`config.mk`:
```
export PLATFORM = ihp-sg13g2
export DESIGN_NAME = guess_entry_ctrl
export DESIGN_NICKNAME = d
export VERILOG_FILES = /design/src/rtl/guess_entry_ctrl.sv
export SDC_FILE = /design/constraint.sdc
export NUM_CORES = 1
export LEC_CHECK = 0
export ABC_AREA = 1
export ABC_CLOCK_PERIOD_IN_PS = 1410
export BUFFER_PORTS_ARGS = -buffer_cell sg13g2_buf_1
export CELL_PAD_IN_SITES_DETAIL_PLACEMENT = 1
export CELL_PAD_IN_SITES_GLOBAL_PLACEMENT = 1
export CORE_MARGIN = 20
export CORE_UTILIZATION = 29
export DETAILED_ROUTE_END_ITERATION = 6
export HOLD_SLACK_MARGIN = 0.15
export MAX_ROUTING_LAYER = Metal4
export PLACE_DENSITY = 0.63
export RECOVER_POWER = 25
export SLEW_MARGIN = 10
export SYNTH_ARGS = -nofsm -noshare
export SYNTH_HDL_FRONTEND = slang
export SYNTH_SLANG_ARGS = --single-unit
```
`constraint.sdc`:
```
create_clock -name clk -period 1.41 [get_ports clk]
set_input_delay 0.0705 -clock clk [delete_from_list [all_inputs] [get_ports clk]]
set_output_delay 0.0705 -clock clk [all_outputs]
set_load 0.1 [all_outputs]
```
`src/rtl/guess_entry_ctrl.sv`:
```
// Wordle round front end: assembles a 5-letter guess with backspace, hands the
// packed word to the combinational colour checker, captures its green/yellow
// result, counts attempts and latches win/lose until a new game is requested.
module guess_entry_ctrl #(
    parameter int unsigned NUM_LETTERS = 5,
    parameter int unsigned LETTER_W    = 5,
    parameter int unsigned MAX_GUESSES = 6
) (
    input  logic                            clk,
    input  logic                            rst_n,
    input  logic                            new_game,
    input  logic                            letter_valid,
    input  logic [LETTER_W-1:0]             letter_code,
    input  logic                            backspace,
    input  logic                            submit,
    output logic [NUM_LETTERS*LETTER_W-1:0] guess_word,
    input  logic [NUM_LETTERS-1:0]          greens_in,
    input  logic [NUM_LETTERS-1:0]          yellows_in,
    output logic [2:0]                      cursor,
    output logic [2:0]                      guess_count,
    output logic [NUM_LETTERS-1:0]          result_greens,
    output logic [NUM_LETTERS-1:0]          result_yellows,
    output logic                            result_valid,
    output logic                            win,
    output logic                            lose
);

    typedef enum logic [1:0] {
        ENTRY = 2'd0,
        CHECK = 2'd1,
        DONE  = 2'd2
    } state_t;

    localparam logic [2:0]          FULL     = 3'(NUM_LETTERS);
    localparam logic [2:0]          MAXG     = 3'(MAX_GUESSES);
    localparam logic [LETTER_W-1:0] MAX_CODE = LETTER_W'(25);

    state_t                            state, state_n;
    logic [NUM_LETTERS*LETTER_W-1:0]   word_n;
    logic [2:0]                        cursor_n, count_n;
    logic [NUM_LETTERS-1:0]            rg_n, ry_n;
    logic                              rv_n, win_n, lose_n;

    // Next-state and next-value logic; new_game overrides everything, and within
    // ENTRY only the highest-priority input is acted on each cycle.
    always_comb begin
        state_n  = state;
        word_n   = guess_word;
        cursor_n = cursor;
        count_n  = guess_count;
        rg_n     = result_greens;
        ry_n     = result_yellows;
        rv_n     = 1'b0;
        win_n    = win;
        lose_n   = lose;

        if (new_game) begin
            state_n  = ENTRY;
            word_n   = '0;
            cursor_n = '0;
            count_n  = '0;
            rg_n     = '0;
            ry_n     = '0;
            win_n    = 1'b0;
            lose_n   = 1'b0;
        end else begin
            case (state)
                ENTRY: begin
                    if (backspace) begin
                        if (cursor != '0) begin
                            cursor_n = cursor - 3'd1;
                            for (int unsigned i = 0; i < NUM_LETTERS; i++) begin
                                if (i + 1 == 32'(cursor)) begin
                                    word_n[i*LETTER_W +: LETTER_W] = '0;
                                end
                            end
                        end
                    end else if (submit) begin
                        if (cursor == FULL) begin
                            state_n = CHECK;
                        end
                    end else if (letter_valid) begin
                        if (letter_code <= MAX_CODE && cursor < FULL) begin
                            cursor_n = cursor + 3'd1;
                            for (int unsigned i = 0; i < NUM_LETTERS; i++) begin
                                if (i == 32'(cursor)) begin
                                    word_n[i*LETTER_W +: LETTER_W] = letter_code;
                                end
                            end
                        end
                    end
                end
                CHECK: begin
                    rg_n    = greens_in;
                    ry_n    = yellows_in;
                    rv_n    = 1'b1;
                    count_n = (guess_count < MAXG) ? guess_count + 3'd1 : guess_count;
                    if (greens_in == '1) begin
                        win_n   = 1'b1;
                        state_n = DONE;
                    end else if (guess_count + 3'd1 >= MAXG) begin
                        lose_n  = 1'b1;
                        state_n = DONE;
                    end else begin
                        word_n   = '0;
                        cursor_n = '0;
                        state_n  = ENTRY;
                    end
                end
                DONE: begin
                    state_n = DONE;
                end
                default: begin
                    state_n = ENTRY;
                end
            endcase
        end
    end

    // State and output registers with asynchronous active-low reset.
    always_ff @(posedge clk or negedge rst_n) begin
        if (!rst_n) begin
            state          <= ENTRY;
            guess_word     <= '0;
            cursor         <= '0;
            guess_count    <= '0;
            result_greens  <= '0;
            result_yellows <= '0;
            result_valid   <= 1'b0;
            win            <= 1'b0;
            lose           <= 1'b0;
        end else begin
            state          <= state_n;
            guess_word     <= word_n;
            cursor         <= cursor_n;
            guess_count    <= count_n;
            result_greens  <= rg_n;
            result_yellows <= ry_n;
            result_valid   <= rv_n;
            win            <= win_n;
            lose           <= lose_n;
        end
    end

endmodule

```
==> results.toml, run 1 <==
[yosys]
synth_top_area_cell = "dfrbpq_1"
syn_area_um2 = 4120
netlist.area_leader.share_pct = 54.6
synthTopCellsByArea = "dfrbpq_1 55%, nand2_1 15%, nand4_1 6.6%"
avgSynthCellArea_um2 = 15.4
synth_cell_type_count = 22
ys_warn_count = 1
seq_area_frac_synth_pct = 54.6
synth-seq-cells = 46
syn_inst = 267
syn-num-nets = 288

[critical_path]
start_kind = "register"
arrival_ns = 1.39
worstSetupEndpointType = "register"
path_class = "register to register"
critPathMaxFanout = 7
crit_required_ns = 1.51

[final_layout]
fin_area_um2 = 5180
area_delta_synth_final_pct = 25.5
n_antenna_cell = 0
drive_above_1_share_pct = 9.33
fillers = 1010
nets = 407

[drt]
post_drt_wl_per_cell_um = 24.7
postRouteAntennaNets = 0
dr.pass1.iters = 4
drt_iter0_drc = 100
vias_per_cell = 5.60
drc = 0
num_vias = 2161
drt_wl_total_um = 9520

[floorplanning]
fp.dieW_um = 159
num_rows = 30
dieArea_um2 = 25400
die_h_um = 159
ios = 65
start_util_pct = 30.6
nWellTaps = 0
core-area_um2 = 13500

[clock_network]
cts_max_level = 3
cts_made_buffers = 9
cts_tree = "done"
clock_latency_ns = 0.23
cts_num_sinks = 46
clk_pin_slew_ns = 0.05
clock_path_buffers = 2
cts-root-buf = "buf_4"

[status]
status = "finished clean"

[placed_design]
place_area_um2 = 4740
numPortBuffers = 64
gp_congestion = 0.618
hpwl_um = 7560

[timing]
clock_skew_ns = 0.00537
final_hold_viol_count = 0
setup_tns_ns = 0
drv_fanout = 0
grt_setup_unrepaired = "no"
setup_viol = 0
slew_headroom_pct = 82.5
report.final.slew_viol_count = 0
hold_ws_ns = 0.165
tightest_slew_ns = 0.439
fmaxAchievable_mhz = 775
timing.final.crit_share_pct = 91.5
finalCriticalPeriod_ns = 1.29

[power]
power.density_nw_per_um2 = 668
fin_total_pwr_mw = 3.46
p_leak_nw = 503
vdd_drop_max_mv = 6.24

[grt]
grt_util_all_layers_pct = 7.35
grt_pass1_vias = 2349
grt_pass1_wl_um = 15300
antenna_found_initial = 0
grt_max_degree = 9
gr-total-overflow = 0

[worst_hold_path]
hp-class = "input pin to register"

[job]
maxCapViolations = 0
cell usage after synthesis:
library cell / number
nand2_1: 83
dfrbpq_1: 46
nand4_1: 25
inv_1: 24
o21ai_1: 19
nand3_1: 14
nor2_1: 12
nor3_1: 9
nor2_2: 7
nand2_2: 6
nor2b_1: 4
inv_2: 3
buf_1: 2
buf_2: 2
buf_4: 2
buf_8: 2
nand3b_1: 2
a21oi_1: 1
nand2b_1: 1
nor3_2: 1
xnor2_1: 1
xor2_1: 1
per-stage QoR:
stage	std cells	setup WS (ns)	util [%]
after detailed placement	357	0.110	35.1
after global placement	357	0.141	35.1
after CTS	384	0.0141	38.1
final	386	0.120	38.3
after floorplan	267	0.0106	-
after global routing	386	0.00275	38.3
cell families (layout without fill, tap and decap cells):
kind of cell / after synthesis / count (layout) / share of synthesized area, %
xor+xnor: 2 / 2 / 0.704
buf+inv: 35 / 154 / 6.34
flops: 46 / 46 / 54.6
simple gates: 164 / 164 / 33.9
compound gates: 20 / 20 / 4.40
path summary, 6_finish.rpt:
| check | endpoint | slack [ns] | start | cells after the start |
|---|---|---|---|---|
| max in group asynchronous | guess_word[3] | 0.78 | rst_n | 3 |
| setup / recovery | cursor[1] | 0.12 | state[1] | 9 |
| setup reg to reg | cursor[1] | 0.12 | state[1] | 9 |
| min in group asynchronous | guess_count[1] | 0.18 | rst_n | 1 |
| hold / removal | guess_word[9] | 0.17 | letter_code[4] | 5 |
| hold reg to reg | guess_word[24] | 0.29 | guess_word[24] | 2 |
layer usage:
metal / GRT usage (%) / vias to the layer above / routed length, um
Metal5: - / - / 0
Metal4: 0 / 0 / 76
Metal3: 7.95 / 18 / 4060
Metal2: 13.9 / 993 / 5390
Metal1: - / 1150 / -
state kept, by name (all words and copies together), names as in the netlist:
signal and flops:
cursor 3, result_greens 5, lose 1, win 1
guess_word 25, guess_count 3, result_yellows 5, state 2
result_valid 1
worst max-delay path, stage by stage (launching register included):
cell      delay (ns)
dfrbpq_1        0.24
nor2_2          0.06
nand2_2         0.07
nor2b_1         0.05
nand2_2         0.04
nand2_1         0.07
nor2_2          0.14
buf_2           0.15
nand2_1         0.19
o21ai_1         0.12
placed cells by master (no fill, tap or decap), drive strengths merged, types with 4 or more instances in the layout:
master	n
buf	109
nand2	89
dfrbpq	46
inv	29
nand4	25
o21ai	19
nor2	19
dlygate4sd3	15
nand3	14
nor3	10
nor2b	4
where the power goes:
group / internal [mW] / switching, mW
combinational: 0.204 / 0.725
clock: 0.239 / 0.285
sequential: 1.94 / 0.0651
cell type report:
cell class	instances	area (um^2)	area share, %
inverters	27	152	2.94
clock inverters	2	10.9	0.210
flip-flops and latches	46	2260	43.6
clock buffers	9	131	2.52
multi-input cells	186	1610	31.1
repair buffers	116	1020	19.6
what timing repair did:
item | 4_1_cts | 5_1_grt
setup buffers | 0 | 3
hold buffers | 16 | 0
gates resized for setup | 0 | 3
hold endpoints to repair | 16 | 0
endpoints found under the setup margin | 0 | 21
Note: power is estimated with default switching activity, not from simulation.
==> run 2, diff against run 1 <==
Settings changed: BUFFER_PORTS_ARGS -buffer_cell sg13g2_buf_1 to unset, CORE_UTILIZATION 29 to 47, DONT_BUFFER_PORTS set to 1, PLACE_DENSITY 0.63 to 0.83.
==> results.toml, run 2 (synthesized netlist as in run 1, its figures left out) <==
[clock_network]
clock_latency_ns = 0.24
cts-root-buf = "buf_4"
clock_path_buffers = 2
cts_resized = 0
cts_tree = "done"
cts_made_buffers = 9
cts_num_sinks = 46
cts_max_level = 3
clk_pin_slew_ns = 0.05

[critical_path]
r2r_slack_ns = 0.10
path_class = "register to register"
arrival_ns = 1.42
critPathMaxFanout = 6
reg2reg_depth = 9
start_kind = "register"
crit_required_ns = 1.53
r2r_start = "cursor[1]"
worstSetupEndpointType = "register"
reg2reg_to = "guess_word[10]"

[worst_hold_path]
hp-start = "letter_code[0]"
hp-class = "input pin to register"
whs_endpoint = "guess_word[15]"
whs_path_depth = 5

[job]
maxCapViolations = 0

[grt]
gr-total-overflow = 0
grt_max_degree = 47
grt_pass1_wl_um = 14600
grt_pass1_vias = 2202
grt_util_all_layers_pct = 10.3
antenna_found_initial = 0

[placed_design]
gp_congestion = 0.635
numPortBuffers = 0
dp_slack_ns = 0.148
hpwl_um = 6860
placed_cells = 319

[timing]
grt_setup_unrepaired = "no"
final_hold_viol_count = 0
timing.final.crit_share_pct = 92.6
setup_tns_ns = 0
setup_ws_ns = 0.105
fmaxAchievable_mhz = 766
slew_headroom_pct = 74.6
drv_fanout = 1
report.final.slew_viol_count = 0
finalCriticalPeriod_ns = 1.31
tightest_slew_ns = 0.638
clock_skew_ns = 0.00918
setup_viol = 0

[floorplanning]
core-area_um2 = 8450
fp.dieW_um = 134
dieArea_um2 = 17900
ios = 65
nWellTaps = 0
num_rows = 24
start_util_pct = 48.8
die_h_um = 134

[drt]
drc = 0
num_vias = 2090
postRouteAntennaNets = 0
vias_per_cell = 6.01
wl_metal3_um = 3570
drt_wl_total_um = 9210
drt_iter0_drc = 84
dr.pass1.iters = 4
wl_metal4_um = 168
metal2Wirelength_um = 5470
post_drt_wl_per_cell_um = 26.5

[final_layout]
seqCellArea_um2 = 2250
area_delta_synth_final_pct = 18.5
top_register = "guess_word"
largest_reg_flops = 25
top_regs = "guess_word: 25 flops, result_greens: 5 flops, result_yellows: 5 flops"
n_antenna_cell = 0
drive_above_1_share_pct = 9.48
mostFrequentLayoutCell = "nand2_1"
fillers = 594
nets = 369
multiInputGateArea_um2 = 1610
final_cell_mix = "83 x nand2_1, 55 x buf_1, 46 x dfrbpq_1, 26 x inv_1, 25 x nand4_1"
fin_cells = 348

[power]
power.density_nw_per_um2 = 702
vdd_drop_max_mv = 9.49
fin_total_pwr_mw = 3.43
p_leak_nw = 208

[status]
status = "complete, but fails checks"
violations = "max-fanout violations"
## run 2: cell types whose count changed in the layout (fill, tap and decap cells not counted), sizes merged
cell,before,now
dlygate4sd3,15,16
dlygate4sd2,1,0
buf,109,71
## run 2: repair_timing
action | in CTS | in global routing
hold buffers | 15 | 2
setup buffers | 0 | 1
endpoints found under the hold margin | 67 | 46
endpoints found under the setup margin | 0 | 2
## run 2: report_power, final
part	total, mW	internal, mW	switching, mW
Sequential	2.00	1.94	0.0626
Combinational	0.904	0.179	0.725
Clock	0.526	0.239	0.287
## run 2: stage by stage
stage	utilization, %	hold WS [ns]	instance area, um^2
after CTS	57.4	-0.0442	4850
after global routing	57.8	0.189	4890
after detailed placement	52.8	0.160	4460
after floorplan	-	0.152	4120
final	57.8	0.186	4890
after global placement	52.8	0.158	4460
## run 2: metal layers
| metal | share of wire [%] | up-vias | track usage (%) |
|---|---|---|---|
| Metal3 | 39 | 35 | 9.95 |
| Metal5 | 0 | - | - |
| Metal2 | 59 | 977 | 21.2 |
| Metal4 | 1.8 | 0 | 0 |
| Metal1 | - | 1078 | - |
## run 2: worst max path at each step
stage,cells past startpoint,to,slack (ns),from
after floorplan,10,guess_word[10],0.01,cursor[1]
after global placement,6,cursor[1],0.17,cursor[1]
after detailed placement,6,cursor[1],0.15,cursor[1]
after CTS,6,cursor[1],0.12,cursor[1]
after global routing,12,guess_word[5],0.01,new_game
final,9,guess_word[10],0.10,cursor[1]
## run 2: layout make-up
type,count,share of cell area (%)
Clock buffer,9,2.67
Inverter,27,3.12
Timing Repair Buffer,78,14.9
Sequential cell,46,46.1
Clock inverter,2,0.223
Multi-Input combinational cell,186,32.9
## run 2: worst max-delay path, cell delays in order (launching register included)
cell and delay (ns):
dfrbpq_1 0.24, inv_1 0.10, nand2_2 0.08, nand2_1 0.06, nand3_1 0.13, nand2_2 0.09, buf_1 0.15, nand3_1 0.21
nand2_1 0.08, nand2_1 0.05
==> run 3, diff against run 2 <==
Settings changed: CTS_BUF_LIST set to sg13g2_buf_8 sg13g2_buf_16, REMOVE_ABC_BUFFERS set to 1, SKIP_LAST_GASP set to 1.
==> results.toml, run 3 (synthesized netlist as in run 1, its figures left out) <==
[status]
status = "complete, but fails checks"
violations = "max-fanout violations"

[floorplanning]
fp.dieW_um = 134
nWellTaps = 0
num_rows = 24
ios = 65
die_h_um = 134
start_util_pct = 48.8
core-area_um2 = 8450
dieArea_um2 = 17900

[timing]
final_hold_viol_count = 0
setup_ws_ns = 0.0321
grt_setup_unrepaired = "yes"
fmaxAchievable_mhz = 726
slew_headroom_pct = 75.1
drv_fanout = 1
finalCriticalPeriod_ns = 1.38
timing.final.crit_share_pct = 97.7
tightest_slew_ns = 0.624
clock_skew_ns = 0.00336
setup_viol = 0
report.final.slew_viol_count = 0

[drt]
num_vias = 2055
post_drt_wl_per_cell_um = 27.5
drt_wl_total_um = 9520
vias_per_cell = 5.94
postRouteAntennaNets = 0
drt_iter0_drc = 118
dr.pass1.iters = 4
drc = 0

[clock_network]
cts_max_level = 3
clk_pin_slew_ns = 0.03
cts_num_sinks = 46
cts-root-buf = "buf_8"
clock_latency_ns = 0.18
clock_path_buffers = 2
cts_tree = "done"
cts_made_buffers = 9

[critical_path]
max_stage_delay_ns = 0.42
r2r_slack_ns = 0.12
reg2reg_to = "result_greens[2]"
crit_slowest_cell = "dlygate4sd3_1"
crit_required_ns = 1.46
cpMostUsedCell = "nand2_1"
start_kind = "input pin"
path_class = "input pin to register"
worstSetupEndpointType = "register"
endpoint = "guess_word[10]"
arrival_ns = 1.43
r2r_start = "state[1]"
startpoint = "new_game"
critPathMaxFanout = 7
reg2reg_depth = 6
path_cells = "dlygate4sd3_1 > inv_2 > nand2_1 > nor3_1 > nand4_1 > nand2_1"

[worst_hold_path]
hp-class = "input pin to register"

[grt]
grt_pass1_wl_um = 14700
gr-total-overflow = 0
antenna_found_initial = 0
grt_util_all_layers_pct = 10.6
grt_pass1_vias = 2129
grt_max_degree = 47

[placed_design]
numPortBuffers = 0
gp_congestion = 0.646
dp_slack_ns = 0.105
place_area_um2 = 4440
hpwl_um = 6920

[power]
power.density_nw_per_um2 = 740
p_leak_nw = 208
vdd_drop_max_mv = 6.39
fin_total_pwr_mw = 3.71

[final_layout]
top_register = "guess_word"
final_util_pct = 59.3
n_antenna_cell = 0
multiInputGateArea_um2 = 1620
nets = 367
seqCellArea_um2 = 2250
fin_area_um2 = 5010
drive_above_1_share_pct = 10.4
top_regs = "guess_word: 25 flops, result_greens: 5 flops, result_yellows: 5 flops"
fillers = 576
largest_reg_flops = 25
final_cell_mix = "83 x nand2_1, 49 x buf_1, 46 x dfrbpq_1, 26 x inv_1, 25 x nand4_1"
area_delta_synth_final_pct = 21.4
mostFrequentLayoutCell = "nand2_1"

[job]
maxCapViolations = 0
## run 3: cell types whose count changed in the layout (fill, tap and decap cells not counted)
cell,previous run,this run
buf_8,0,10
buf_4,10,1
buf_1,55,49
dlygate4sd3_1,16,19
nor2_1,12,11
nor2_2,7,8
nor3_1,9,8
nor3_2,1,2
## run 3: metal layers
layer | share of wire (%) | up-vias | wire, um | track usage (%)
Metal1 | - | 1071 | - | -
Metal2 | 57 | 942 | 5450 | 21.3
Metal3 | 40 | 42 | 3850 | 10.6
Metal4 | 2.3 | 0 | 221 | 0
Metal5 | 0 | - | 0 | -
## run 3: power breakdown
group / total [mW] / internal (mW) / switching [mW]
clock: 0.788 / 0.472 / 0.315
combinational: 0.916 / 0.186 / 0.730
sequential: 2.00 / 1.94 / 0.0587
total: 3.71 / 2.60 / 1.10
## run 3: metrics by stage
| stage | hold WS, ns | instances | TNS, ns |
|---|---|---|---|
| floorplan | 0.152 | 259 | -6.07 |
| global placement | 0.167 | 314 | 0 |
| detailed placement | 0.179 | 314 | 0 |
| CTS | 0.00552 | 342 | 0 |
| global route | 0.165 | 346 | -0.227 |
| finish | 0.159 | 346 | 0 |
## run 3: cell type report
cell class              instances  share of cell area [%]
repair buffers                 76                    15.1
inverters                      27                    3.04
clock buffers                   9                    4.24
flip-flops and latches         46                    45.0
clock inverters                 2                   0.217
multi-input cells             186                    32.4
## run 3: worst max-delay path, delay by kind of cell
family                 cells  cell delay, ns
buffers and inverters      2            0.52
and+or+nand+nor            4            0.84
## run 3: how the worst min path moves through the flow
stage | start | to | slack (ns) | cells past startpoint
2_1_floorplan | new_game | win | 0.15 | 1
3_3_place_gp | new_game | win | 0.17 | 1
3_5_place_dp | new_game | win | 0.18 | 1
4_1_cts | rst_n | result_yellows[0] | 0.006 | 0
5_1_grt | letter_code[0] | guess_word[20] | 0.17 | 4
6_report | greens_in[1] | lose | 0.16 | 3
## run 3: repair_timing
action / CTS / global route
gates resized for setup: 0 / 4
setup endpoints to repair: 0 / 17
hold endpoints to repair: 66 / 49
hold buffers: 17 / 3
setup buffers: 0 / 1
